--- config.mk ---
export PLATFORM = ihp-sg13g2
export DESIGN_NAME = melody_player
export DESIGN_NICKNAME = d
export VERILOG_FILES = /design/src/rtl/audio_pkg.sv /design/src/rtl/tone_gen.sv /design/src/rtl/melody_player.sv
export SDC_FILE = /design/constraint.sdc
export NUM_CORES = 1
export LEC_CHECK = 0
export ABC_AREA = 1
export BUFFER_PORTS_ARGS = -buffer_cell sg13g2_buf_1
export CAP_MARGIN = 20
export CORE_UTILIZATION = 63
export CTS_CLUSTER_SIZE = 7
export DETAILED_ROUTE_END_ITERATION = 8
export GPL_ROUTABILITY_DRIVEN = 0
export PLACE_DENSITY = 0.85
export SYNTH_ARGS = -nofsm -noshare
export SYNTH_HDL_FRONTEND = slang
export SYNTH_HIERARCHICAL = 1
export SYNTH_SLANG_ARGS = --single-unit
--- constraint.sdc ---
create_clock -name clock_i -period 4.65 [get_ports clock_i]
set_input_delay 0.465 -clock clock_i [delete_from_list [all_inputs] [get_ports clock_i]]
set_output_delay 0.465 -clock clock_i [all_outputs]
set_load 0.05 [all_outputs]
--- src/rtl/audio_pkg.sv ---
// Note dividers (clock cycles per tone period at 100 MHz), the default melody
// table and the sequencer state encoding shared by the melody player.
package audio_pkg;

    localparam logic [20:0] NOTE_E2   = 21'd1204819;
    localparam logic [20:0] NOTE_F2   = 21'd1149425;
    localparam logic [20:0] NOTE_FA   = 21'd1086957;
    localparam logic [20:0] NOTE_Fa   = 21'd1075269;
    localparam logic [20:0] NOTE_LA   = 21'd909091;
    localparam logic [20:0] NOTE_La   = 21'd854701;
    localparam logic [20:0] NOTE_REST = 21'd0;

    // Entry 0 sits in the least significant slot and plays first.
    localparam logic [8*21-1:0] MEL_DEFAULT = {
        NOTE_REST, NOTE_La, NOTE_LA, NOTE_Fa,
        NOTE_FA,   NOTE_F2, NOTE_E2, NOTE_E2
    };

    typedef enum logic [1:0] {
        ST_IDLE = 2'd0,
        ST_PLAY = 2'd1,
        ST_GAP  = 2'd2
    } state_t;

endpackage

--- src/rtl/tone_gen.sv ---
// Square-wave generator: low for the first div/2 counts of each period, high
// for the rest; div == 0 is silent.
module tone_gen #(
    parameter int DIV_W = 21
) (
    input  logic             clock_i,
    input  logic             reset_i,
    input  logic             clr_i,
    input  logic             en_i,
    input  logic [DIV_W-1:0] div_i,
    output logic             wave_o
);

    logic [DIV_W-1:0] cnt_q, cnt_d;
    logic             wave_q, wave_d;

    // clr/en/div describe the coming cycle, so the registered wave lines up
    // with the counter value it was derived from.
    always_comb begin
        cnt_d = '0;
        if (en_i && !clr_i && (div_i != '0) && (cnt_q < div_i - 1'b1))
            cnt_d = cnt_q + 1'b1;
        wave_d = en_i && (div_i != '0) && (cnt_d >= (div_i >> 1));
    end

    always_ff @(posedge clock_i) begin
        if (reset_i) begin
            cnt_q  <= '0;
            wave_q <= 1'b0;
        end else begin
            cnt_q  <= cnt_d;
            wave_q <= wave_d;
        end
    end

    assign wave_o = wave_q;

endmodule

--- src/rtl/melody_player.sv ---
// Melody sequencer: steps through a table of note dividers with fixed note and
// gap durations, one-shot or looping, and drives a single tone generator.
module melody_player
    import audio_pkg::*;
#(
    parameter int                         NUM_NOTES  = 8,
    parameter int                         IDX_W      = 3,
    parameter int                         DIV_W      = 21,
    parameter logic [NUM_NOTES*DIV_W-1:0] MELODY     = MEL_DEFAULT,
    parameter int                         NOTE_TICKS = 50_000_000,
    parameter int                         GAP_TICKS  = 5_000_000,
    parameter int                         DUR_W      = 28
) (
    input  logic             clock_i,
    input  logic             reset_i,
    input  logic             start_i,
    input  logic             stop_i,
    input  logic             loop_i,
    output logic             audio_o,
    output logic             busy_o,
    output logic             done_o,
    output logic [IDX_W-1:0] note_idx_o
);

    localparam logic [DUR_W-1:0] NOTE_LAST = DUR_W'(NOTE_TICKS - 1);
    localparam logic [DUR_W-1:0] GAP_LAST  = DUR_W'((GAP_TICKS > 0) ? GAP_TICKS - 1 : 0);
    localparam logic [IDX_W-1:0] IDX_LAST  = IDX_W'(NUM_NOTES - 1);

    state_t             state_q, state_d;
    logic [IDX_W-1:0]   idx_q, idx_d;
    logic [DUR_W-1:0]   dur_q, dur_d;
    logic               loop_q, loop_d;
    logic               busy_q, done_q, done_d;
    logic               adv, tone_clr, tone_en;
    logic [DIV_W-1:0]   tone_div;

    always_comb begin
        state_d  = state_q;
        idx_d    = idx_q;
        dur_d    = dur_q;
        loop_d   = loop_q;
        done_d   = 1'b0;
        adv      = 1'b0;
        tone_clr = 1'b0;
        tone_en  = 1'b0;
        case (state_q)
            ST_IDLE: if (start_i) begin
                state_d  = ST_PLAY;
                idx_d    = '0;
                dur_d    = '0;
                loop_d   = loop_i;
                tone_clr = 1'b1;
            end
            ST_PLAY: if (dur_q == NOTE_LAST) begin
                dur_d = '0;
                if (GAP_TICKS > 0) state_d = ST_GAP;
                else               adv     = 1'b1;
            end else begin
                dur_d = dur_q + 1'b1;
            end
            ST_GAP: if (dur_q == GAP_LAST) begin
                dur_d = '0;
                adv   = 1'b1;
            end else begin
                dur_d = dur_q + 1'b1;
            end
            default: state_d = ST_IDLE;
        endcase
        if (adv) begin
            if (idx_q != IDX_LAST) begin
                idx_d    = idx_q + 1'b1;
                state_d  = ST_PLAY;
                tone_clr = 1'b1;
            end else if (loop_q) begin
                idx_d    = '0;
                state_d  = ST_PLAY;
                tone_clr = 1'b1;
            end else begin
                state_d = ST_IDLE;
                done_d  = 1'b1;
            end
        end
        // stop beats start and completion alike
        if (stop_i) begin
            state_d  = ST_IDLE;
            idx_d    = '0;
            dur_d    = '0;
            done_d   = 1'b0;
            tone_clr = 1'b0;
        end
        tone_en = (state_d == ST_PLAY);
    end

    assign tone_div = MELODY[int'(idx_d)*DIV_W +: DIV_W];

    always_ff @(posedge clock_i) begin
        if (reset_i) begin
            state_q <= ST_IDLE;
            idx_q   <= '0;
            dur_q   <= '0;
            loop_q  <= 1'b0;
            busy_q  <= 1'b0;
            done_q  <= 1'b0;
        end else begin
            state_q <= state_d;
            idx_q   <= idx_d;
            dur_q   <= dur_d;
            loop_q  <= loop_d;
            busy_q  <= (state_d != ST_IDLE);
            done_q  <= done_d;
        end
    end

    tone_gen #(.DIV_W(DIV_W)) u_tone (
        .clock_i (clock_i),
        .reset_i (reset_i),
        .clr_i   (tone_clr),
        .en_i    (tone_en),
        .div_i   (tone_div),
        .wave_o  (audio_o)
    );

    assign busy_o     = busy_q;
    assign done_o     = done_q;
    assign note_idx_o = idx_q;

endmodule
Word-level counts from Yosys, hierarchy flattened
Index checks and enable logic that the tools add are counted.
W data, S select, Z words.

word-level totals
  output and inout bits = 6
  word-level logic and storage cells = 65
  flip-flop bits (word level) = 58
  input bits = 5

cells by class
  eq/ne operators = 7
  add/sub/neg operators = 4
  shifts and indexed selects = 1
  $mul = 1
  $lt $le $gt $ge = 2
  multiplexer cells = 27
  bitwise gates (word level) = 1
  reduce and logical (&&, ||, !) cells = 14

operator list
  kind                         number
  $shiftx A168 B9 Y21 const A  1
  $mux W28                     3
  $pmux W28 S3                 1
  $add A28 B1 Y28 const B      1
  $eq A28 B23 Y1 const B       1
  $eq A28 B26 Y1 const B       1
  $add A21 B1 Y21 const B      1
  $ge A21 B20 Y1               1
  $lt A21 B21 Y1               1
  $mux W21                     1
  $reduce_bool A21 Y1          1
  $sub A21 B1 Y21 const B      1
  $mux W3                      6
  $mux W1                      11
  $mul A3 B5 Y8 const B        1
  $mux W2                      4
  $pmux W2 S3                  1
  $logic_and A1 B1 Y1          5
  $eq A2 B1 Y1 const B         2
  $reduce_and A2 Y1            2
  $reduce_or A4 Y1             1
  $add A3 B1 Y3 const B        1
  $ne A3 B3 Y1 const B         1
  $reduce_bool A3 Y1           1
  7 further kinds              7

Longest topological paths before layout
Gate-level depths: netlist of run 1.

  depth in word-level cells = 14
  mapped depth = 51
  mapped depth without buffers = 50

By module
The synthesis of run 1 kept the hierarchy.

by module, submodules not included
  module         cells each  times used  seq. area each (µm²)  area each (µm²)
  tone_gen       384         1           1077.8                4027.8
  melody_player  291         1           1763.6                3868.2

Least setup slack after synthesis of run 1
Ideal clock, no wire load.

  path kind = reg2reg
  from = register dur_q[0]
  to = register u_tone.wave_q, in the netlist u_tone/wave_o
  clock period less this slack = 3946 ps
  setup time = 122 ps
  path slack = 704 ps
  required time = 4528 ps
  arrival = 3825 ps
  cell stages (with the launch flop) = 44
  path buffers = 2
  path through = dfrbpq_1 nand3_1 nor3_2 nand2_1 nor4_1 nand2_2 inv_2 nand2b_1 o21ai_1 buf_2 inv_1 nor2_2 a21oi_1 nor2_1 inv_1 nor2_1 nand3_1 nor2b_2 [... 8 more ...] nand2_1 nand2_2 buf_4 nor2_2 o21ai_1 inv_1 nand2_1 nand2_1 nand2_1 nand2_1 nand2_1 nand2_1 nand2_1 nand2_1 nand2_1 nand2_1 nand2_2 a21oi_2

between the ends
  cells in the longest elaborated chain, start to end = 13
  elaborated cells between the ends (all ways) = 26
  classes of those cells = add/sub (1); mul (1); order compare (2); eq/ne (3); shift (1); mux (11); reduce/logical (7)

RTL lines
  element                                                 RTL line                        source
  start: declaration                                      melody_player.sv:31             logic [DUR_W-1:0] dur_q, dur_d;
  start signal: assignment                                melody_player.sv:107            dur_q <= dur_d;
  $eq A28 B23 Y1 *                                        melody_player.sv:61             ST_GAP: if (dur_q == GAP_LAST) begin
  $mux W1 *                                               melody_player.sv:61
  $mux W1 *                                               melody_player.sv:46             case (state_q)
  $mux W3 *                                               melody_player.sv:69             if (adv) begin
  $mux W3 *                                               melody_player.sv:84             if (stop_i) begin
  $mul A3 B5 Y8 *                                         melody_player.sv:94             assign tone_div = MELODY[int'(idx_d)*DIV_W +: DIV_W];
  $shiftx A168 B9 Y21 *                                   melody_player.sv:94
  named net tone_div[14]                                  melody_player.sv:35             logic [DIV_W-1:0] tone_div;
  $sub A21 B1 Y21 or $reduce_bool A21 Y1 (tied branches)  tone_gen.sv:21, tone_gen.sv:23
  $lt A21 B21 Y1 or $logic_and A1 B1 Y1 (tied branches)   tone_gen.sv:21                  if (en_i && !clr_i && (div_i != '0) && (cnt_q < div_i - 1'b1))
  $logic_and A1 B1 Y1                                     tone_gen.sv:21
  $mux W21                                                tone_gen.sv:21
  $ge A21 B20 Y1                                          tone_gen.sv:23                  wave_d = en_i && (div_i != '0) && (cnt_d >= (div_i >> 1));
  $logic_and A1 B1 Y1 *                                   tone_gen.sv:23
  end signal: assignment                                  tone_gen.sv:32                  wave_q <= wave_d;
  end: declaration                                        tone_gen.sv:15                  logic wave_q, wave_d;

The timed path passes the listed nets; every way through them passes the cells marked *.
A chain may end at the register's enable or synchronous reset.

Final worst setup path of run 1
  from = register dur_q[16]
  to = register u_tone.wave_q, in the netlist u_tone/wave_o

The elaborated chain is that of the path after synthesis.

==> qor.csv, run 1 <==
stage;metric;value;unit
synth;synth-seq-area-share;36.0;%
worst_setup_path;required;4860;ps
worst_setup_path;worstSetupStartpoint;dur_q[16]$_SDFFE_PP0P_;
cts;htree_levels;4;
synth;yosys-top-cells-area;dfrbpq_1, nand2_1, nor2_1;
floorplan;die_w;147;um
cts;path_clk_slew;30;ps
detailed_routing;wl;15.4;mm
worst_setup_path;reg2reg_depth;43;
floorplan;initial_core_util;64.7;%
synth;yosys.area.top_type;dfrbpq_1;
sta;period_needed;4430;ps
synth;synth_xor_area_share;3.13;%
sta;relSlewSlack;86.6;%
sta;drv_fanout;1;
finish;nets;799;
worst_setup_path;r2r_slack;220;ps
worst_setup_path;crit_path_start_kind;register;
synth;synth_comb_area_leader;simple AND/OR/NAND/NOR gates;
floorplan;dieHeight;147;um
cts;clockRootBuffer;buf_4;
worst_setup_path;r2r_start;dur_q[16]$_SDFFE_PP0P_;
finish;layout_commonest_cell;nand2_1;
cts;clk_latency;330;ps
synth;yosys_register_bits;58;
finish;area_growth;15.2;%
cts;cts.sinks;58;
global_routing;grt_use_total;9.90;%
cts;cts_tree;done;
run;cap_viol_max_count;0;
finish;n_fill_cell;606;
worst_setup_path;crit_end;u_tone/wave_o$_SDFF_PP0_;
detailed_routing;ant_nets;0;
synth;synth_compound_area_share;8.93;%
run_status;status;finished, violations left;
global_routing;first_global_vias;4449;
sta;setup_ws;221;ps
global_routing;grt_max_degree;17;
worst_setup_path;critical_path_arrival;4640;ps
synth;synth.cell_area;7900;um^2
synth;ys_types;33;
placed_design;place_ws;-9.79;ps
cts;clockBufferDepth;2;
floorplan;core_area;12200;um^2
sta;setup-violations-final;0;
finish;multiInputGateArea;4430;um^2
detailed_routing;drc;0;
finish;antenna_cells;0;
power_and_ir_drop;power_density;125;nW/um^2
placed_design;numPortBuffers;10;
finish;final_cell_mix;nand2_1, inv_1, nor2_1, dfrbpq_1, tiehi;
power_and_ir_drop;fin_total_pwr;1130;uW
detailed_routing;routedWlPerCell;19.3;um
worst_setup_path;crit_family;simple AND/OR/NAND/NOR gates;
min_path;hp-class;reg -> reg;
sta;fin_setup_tns;0;ps
worst_setup_path;crit_path_max_fanout;6;
worst_setup_path;slowest_delay;230;ps
sta;fin_skew;4.57;ps
worst_setup_path;worst-path-buf-inv;4;
synth;avgSynthCellArea;11.7;um^2
synth;syn_inst;675;
synth;yosys.area_share.simple;43.5;%
detailed_routing;num_vias;4611;
finish;layout-drive-gt1-share;8.15;%
power_and_ir_drop;max-vdd-ir-drop;3.36;mV
worst_setup_path;path_common_cell;nand2_1;
worst_setup_path;endpoint_kind;register;
global_routing;antenna_found_initial;0;
sta;min_period_over_period;95.3;%
worst_setup_path;crit_type;reg -> reg;
detailed_routing;drtIter0Drc;334;
floorplan;rows;29;
sta;max_freq;226;MHz
cts;hold_buffers;0;
worst_setup_path;crit_path_top_delay_cell;nor4_1;
detailed_routing;routed_via_density;5.78;
floorplan;n_tap_cell;0;
worst_setup_path;r2r_end;u_tone/wave_o$_SDFF_PP0_;
sta;holdWs;278;ps
sta;slew_violations;0;
sta;finalHoldViolCount;0;
global_routing;grt_first_pass_wirelength;25.1;mm
synth;netlist.area_leader.share;36.0;%
placed_design;dp_hpwl;11.4;mm
power_and_ir_drop;p_leak;0.228;uW
floorplan;dieArea;21600;um^2
finish;seqCellArea;2840;um^2
cts;cts_made_buffers;17;
sta;worst_pin_slew;335;ps
floorplan;ios;11;
worst_setup_path;crit_cells;43;
global_routing;grt_overflow_total;0;
synth;synthMuxAreaShare;0;%
detailed_routing;drtPass1Iterations;5;
run_status;violations;max-fanout violations;
synth;yosys_warnings;4;
-- registers in the layout, indices dropped and copies added, names as in the netlist --
signal         flops
dur_q             28
u_tone/cnt_q      21
note_idx_o         3
state_q            2
busy_o             1
done_o             1
loop_q             1
u_tone/wave_o      1
-- power breakdown --
group,total [uW],switching (uW),internal (uW)
clock,418,155,262
sequential,678,0.885,677
combinational,36.1,28.1,8.02
-- per-stage QoR --
step,util (%),cell area [um^2],cells
2_1_floorplan,-,8300,731
3_3_place_gp,69.0,8420,749
3_5_place_dp,69.0,8420,749
4_1_cts,72.5,8860,773
5_1_grt,74.5,9090,798
6_report,74.5,9090,798
-- Yosys cell counts, drive strengths merged --
cell type  instances
tiehi              2
a221oi             5
a22oi              8
xor2               4
and3               2
xnor2             13
or2                1
nand2            146
nor3              38
a21oi             32
a21o               4
nand4             10
nor4               7
buf                8
nor2b             14
nand3b             4
and2               6
nand2b            15
nor2             125
inv              107
dfrbpq            58
nand3             44
o21ai             22
-- logic make-up after synthesis --
| group | Yosys count |
|---|---|
| XOR/XNOR | 17 |
| AND/OR/NAND/NOR | 412 |
| AO/OA/AOI/OAI | 71 |
| flip-flops | 58 |
| buffers and inverters | 115 |
| other | 2 |
-- layer usage --
| layer | up-vias | routed length, um | global-route usage [%] |
|---|---|---|---|
| Metal4 | 6 | 854 | 0.279 |
| Metal2 | 2043 | 7670 | 24.6 |
| Metal5 | - | 57 | 0 |
| Metal3 | 184 | 6790 | 15.8 |
| Metal1 | 2378 | - | - |
-- repair_timing --
| action | CTS | global route |
|---|---|---|
| pin swaps | 1 | 8 |
| setup buffers | 1 | 25 |
| resized for setup | 0 | 13 |
| endpoints found under the setup margin | 1 | 7 |
-- layout make-up --
class,instances,share of cell area (%)
Clock buffer,17,4.31
Clock inverter,6,0.359
Inverter,107,6.54
Multi-Input combinational cell,500,48.7
Sequential cell,58,31.2
Tie cell,58,4.63
Timing Repair Buffer,52,4.17
-- worst min-delay path by stage --
stage               slack (ps)                  end  cells past startpoint                 from
global route               280  loop_q$_SDFFE_PP0P_                      2              reset_i
detailed placement         260    done_o$_SDFF_PP0_                      1  loop_q$_SDFFE_PP0P_
floorplan                  240    done_o$_SDFF_PP0_                      1  loop_q$_SDFFE_PP0P_
finish                     280    done_o$_SDFF_PP0_                      1  loop_q$_SDFFE_PP0P_
CTS                        280    done_o$_SDFF_PP0_                      1  loop_q$_SDFFE_PP0P_
global placement           260    done_o$_SDFF_PP0_                      1  loop_q$_SDFFE_PP0P_
No activity file was read; power rests on OpenSTA's default activity.
==> run 2, diff against run 1 <==
- MAX_ROUTING_LAYER: not set -> Metal4
==> run 2 against run 1 <==
  * Worst hold slack got worse by 7.2 ps
  * Critical path depth unchanged
  * First-iteration DRC count decreased by 20%
  * Cell count unchanged
  * Design area unchanged
  * Core utilization unchanged
  * Fmax decreased by 0.28%
  * Die area unchanged
  * Clock power about the same
  * Flip-flop and latch count unchanged
  * The flow still finishes with violations (max-fanout violations)
  * Via count decreased by 1.6%
  * Power about the same
  * Largest power group unchanged
==> qor.csv, run 2 (synthesized netlist as in run 1, its figures left out) <==
stage;metric;value;unit;change
run_status;status;finished, violations left;;
run_status;violations;max-fanout violations;;
detailed_routing;metal3_length;6.84;mm;+0.74%
detailed_routing;drtPass1Iterations;5;;unchanged
floorplan;dieHeight;147;um;unchanged
finish;largest_reg_flops;28;;unchanged
floorplan;dieArea;21600;um^2;unchanged
worst_setup_path;worstSetupStartpoint;dur_q[16]$_SDFFE_PP0P_;;
finish;final_cells;798;;unchanged
power_and_ir_drop;max-vdd-ir-drop;3.36;mV;about the same
detailed_routing;wl_metal4;773;um;-9.5%
power_and_ir_drop;power_density;124;nW/um^2;about the same
worst_setup_path;worst-path-buf-inv;4;;unchanged
min_path;hp-class;reg -> reg;;
detailed_routing;routedWlPerCell;19.2;um;about the same
global_routing;first_global_vias;4486;;+0.83%
global_routing;grt_overflow_total;0;;unchanged
sta;setup_ws;208;ps;-12.6 ps
power_and_ir_drop;p_leak;0.228;uW;unchanged
detailed_routing;wl_metal2;7.74;mm;+0.99%
detailed_routing;wl;15.4;mm;about the same
global_routing;antenna_found_initial;0;;unchanged
sta;worst_pin_slew;341;ps;+6.21 ps
sta;fin_skew;3.87;ps;-0.703 ps
floorplan;core_area;12200;um^2;unchanged
sta;max_freq;225;MHz;-0.28%
detailed_routing;num_vias;4537;;-1.6%
cts;cts_made_buffers;17;;unchanged
sta;min_period_over_period;95.5;%;+0.27 points
worst_setup_path;critical_path_arrival;4660;ps;+20 ps
worst_setup_path;crit_path_top_delay_cell;nor4_1;;
floorplan;die_w;147;um;unchanged
finish;final_cell_mix;nand2_1, inv_1, nor2_1, dfrbpq_1, tiehi;;
worst_setup_path;crit_family;simple AND/OR/NAND/NOR gates;;
floorplan;rows;29;;unchanged
detailed_routing;drc;0;;unchanged
worst_setup_path;r2r_start;dur_q[16]$_SDFFE_PP0P_;;
sta;fin_setup_tns;0;ps;unchanged
sta;period_needed;4440;ps;+12.6 ps
worst_setup_path;crit_cells;43;;unchanged
worst_setup_path;crit_end;u_tone/wave_o$_SDFF_PP0_;;
placed_design;post-place-cells;749;;unchanged
floorplan;initial_core_util;64.7;%;unchanged
sta;setup-violations-final;0;;unchanged
worst_setup_path;path_common_cell;nand2_1;;
finish;layout-drive-gt1-share;8.15;%;unchanged
cts;clk_latency;330;ps;about the same
placed_design;numPortBuffers;10;;unchanged
finish;area_growth;15.2;%;unchanged
global_routing;grt_first_pass_wirelength;25.2;mm;+0.20%
cts;clockRootBuffer;buf_4;;
detailed_routing;ant_nets;0;;unchanged
detailed_routing;routed_via_density;5.69;;-1.6%
min_path;whs_path_depth;1;;unchanged
placed_design;dp_hpwl;11.4;mm;unchanged
worst_setup_path;required;4870;ps;about the same
sta;drv_fanout;1;;unchanged
cts;cts_tree;done;;
sta;relSlewSlack;86.4;%;-0.25 points
finish;largest-register;dur_q;;
floorplan;ios;11;;unchanged
worst_setup_path;slowest_delay;230;ps;about the same
finish;layout_commonest_cell;nand2_1;;
finish;nets;799;;unchanged
worst_setup_path;endpoint_kind;register;;
finish;utilization;74.5;%;unchanged
floorplan;n_tap_cell;0;;unchanged
cts;clockBufferDepth;2;;unchanged
cts;cts.sinks;58;;unchanged
worst_setup_path;crit_path_max_fanout;6;;unchanged
worst_setup_path;r2r_slack;210;ps;about the same
sta;finalHoldViolCount;0;;unchanged
placed_design;place_ws;-9.79;ps;unchanged
sta;slew_violations;0;;unchanged
worst_setup_path;crit_type;reg -> reg;;
run;cap_viol_max_count;0;;unchanged
global_routing;grt_max_degree;17;;unchanged
global_routing;grt_use_total;13.8;%;+3.9 points
worst_setup_path;reg2reg_depth;43;;unchanged
worst_setup_path;r2r_end;u_tone/wave_o$_SDFF_PP0_;;
sta;holdWs;271;ps;-7.25 ps
cts;htree_levels;4;;unchanged
worst_setup_path;crit_path_start_kind;register;;
detailed_routing;drtIter0Drc;266;;-20%
cts;path_clk_slew;30;ps;about the same
finish;antenna_cells;0;;unchanged
==> run 2: cell counts in the layout (fill, tap and decap cells not counted) <==
No cell type changed its count.
==> run 2: layout make-up <==
cell class / count / area (um^2)
Inverter: 107 / 595
Multi-Input combinational cell: 500 / 4430
Clock inverter: 6 / 32.7
Clock buffer: 17 / 392
Timing Repair Buffer: 52 / 379
Tie cell: 58 / 421
Sequential cell: 58 / 2840
Fill cell: 606 / 3110
==> run 2: stage by stage <==
step / power, uW / area (um^2)
final: 1130 / 9090
after global routing: 1170 / 9090
after CTS: 1140 / 8860
after detailed placement: 718 / 8420
after global placement: 717 / 8420
after floorplan: 708 / 8300
==> run 2: how the worst min path moves through the flow <==
| stage | slack, ps | startpoint | endpoint |
|---|---|---|---|
| 2_1_floorplan | 240 | loop_q$_SDFFE_PP0P_ | done_o$_SDFF_PP0_ |
| 3_3_place_gp | 260 | loop_q$_SDFFE_PP0P_ | done_o$_SDFF_PP0_ |
| 3_5_place_dp | 260 | loop_q$_SDFFE_PP0P_ | done_o$_SDFF_PP0_ |
| 4_1_cts | 280 | loop_q$_SDFFE_PP0P_ | done_o$_SDFF_PP0_ |
| 5_1_grt | 280 | reset_i | loop_q$_SDFFE_PP0P_ |
| 6_report | 270 | loop_q$_SDFFE_PP0P_ | done_o$_SDFF_PP0_ |
==> run 2: timing repair <==
action / 4_1_cts / 5_1_grt
setup endpoints to repair: 1 / 7
hold buffers: 0 / 0
resized for setup: 0 / 13
setup buffers: 1 / 25
pin swaps: 1 / 8
hold endpoints to repair: 0 / 0
==> run 2: power breakdown <==
| group | internal (uW) | switching, uW |
|---|---|---|
| sequential | 677 | 0.854 |
| clock | 263 | 155 |
| combinational | 8.02 | 28.1 |
| total | 948 | 184 |
==> run 2: per-layer routing <==
layer | track usage [%] | vias to the layer above | share of wire [%]
Metal3 | 15.8 | 156 | 45
Metal5 | - | - | 0
Metal4 | 0.279 | 0 | 5.0
Metal2 | 24.6 | 2003 | 50
Metal1 | - | 2378 | -
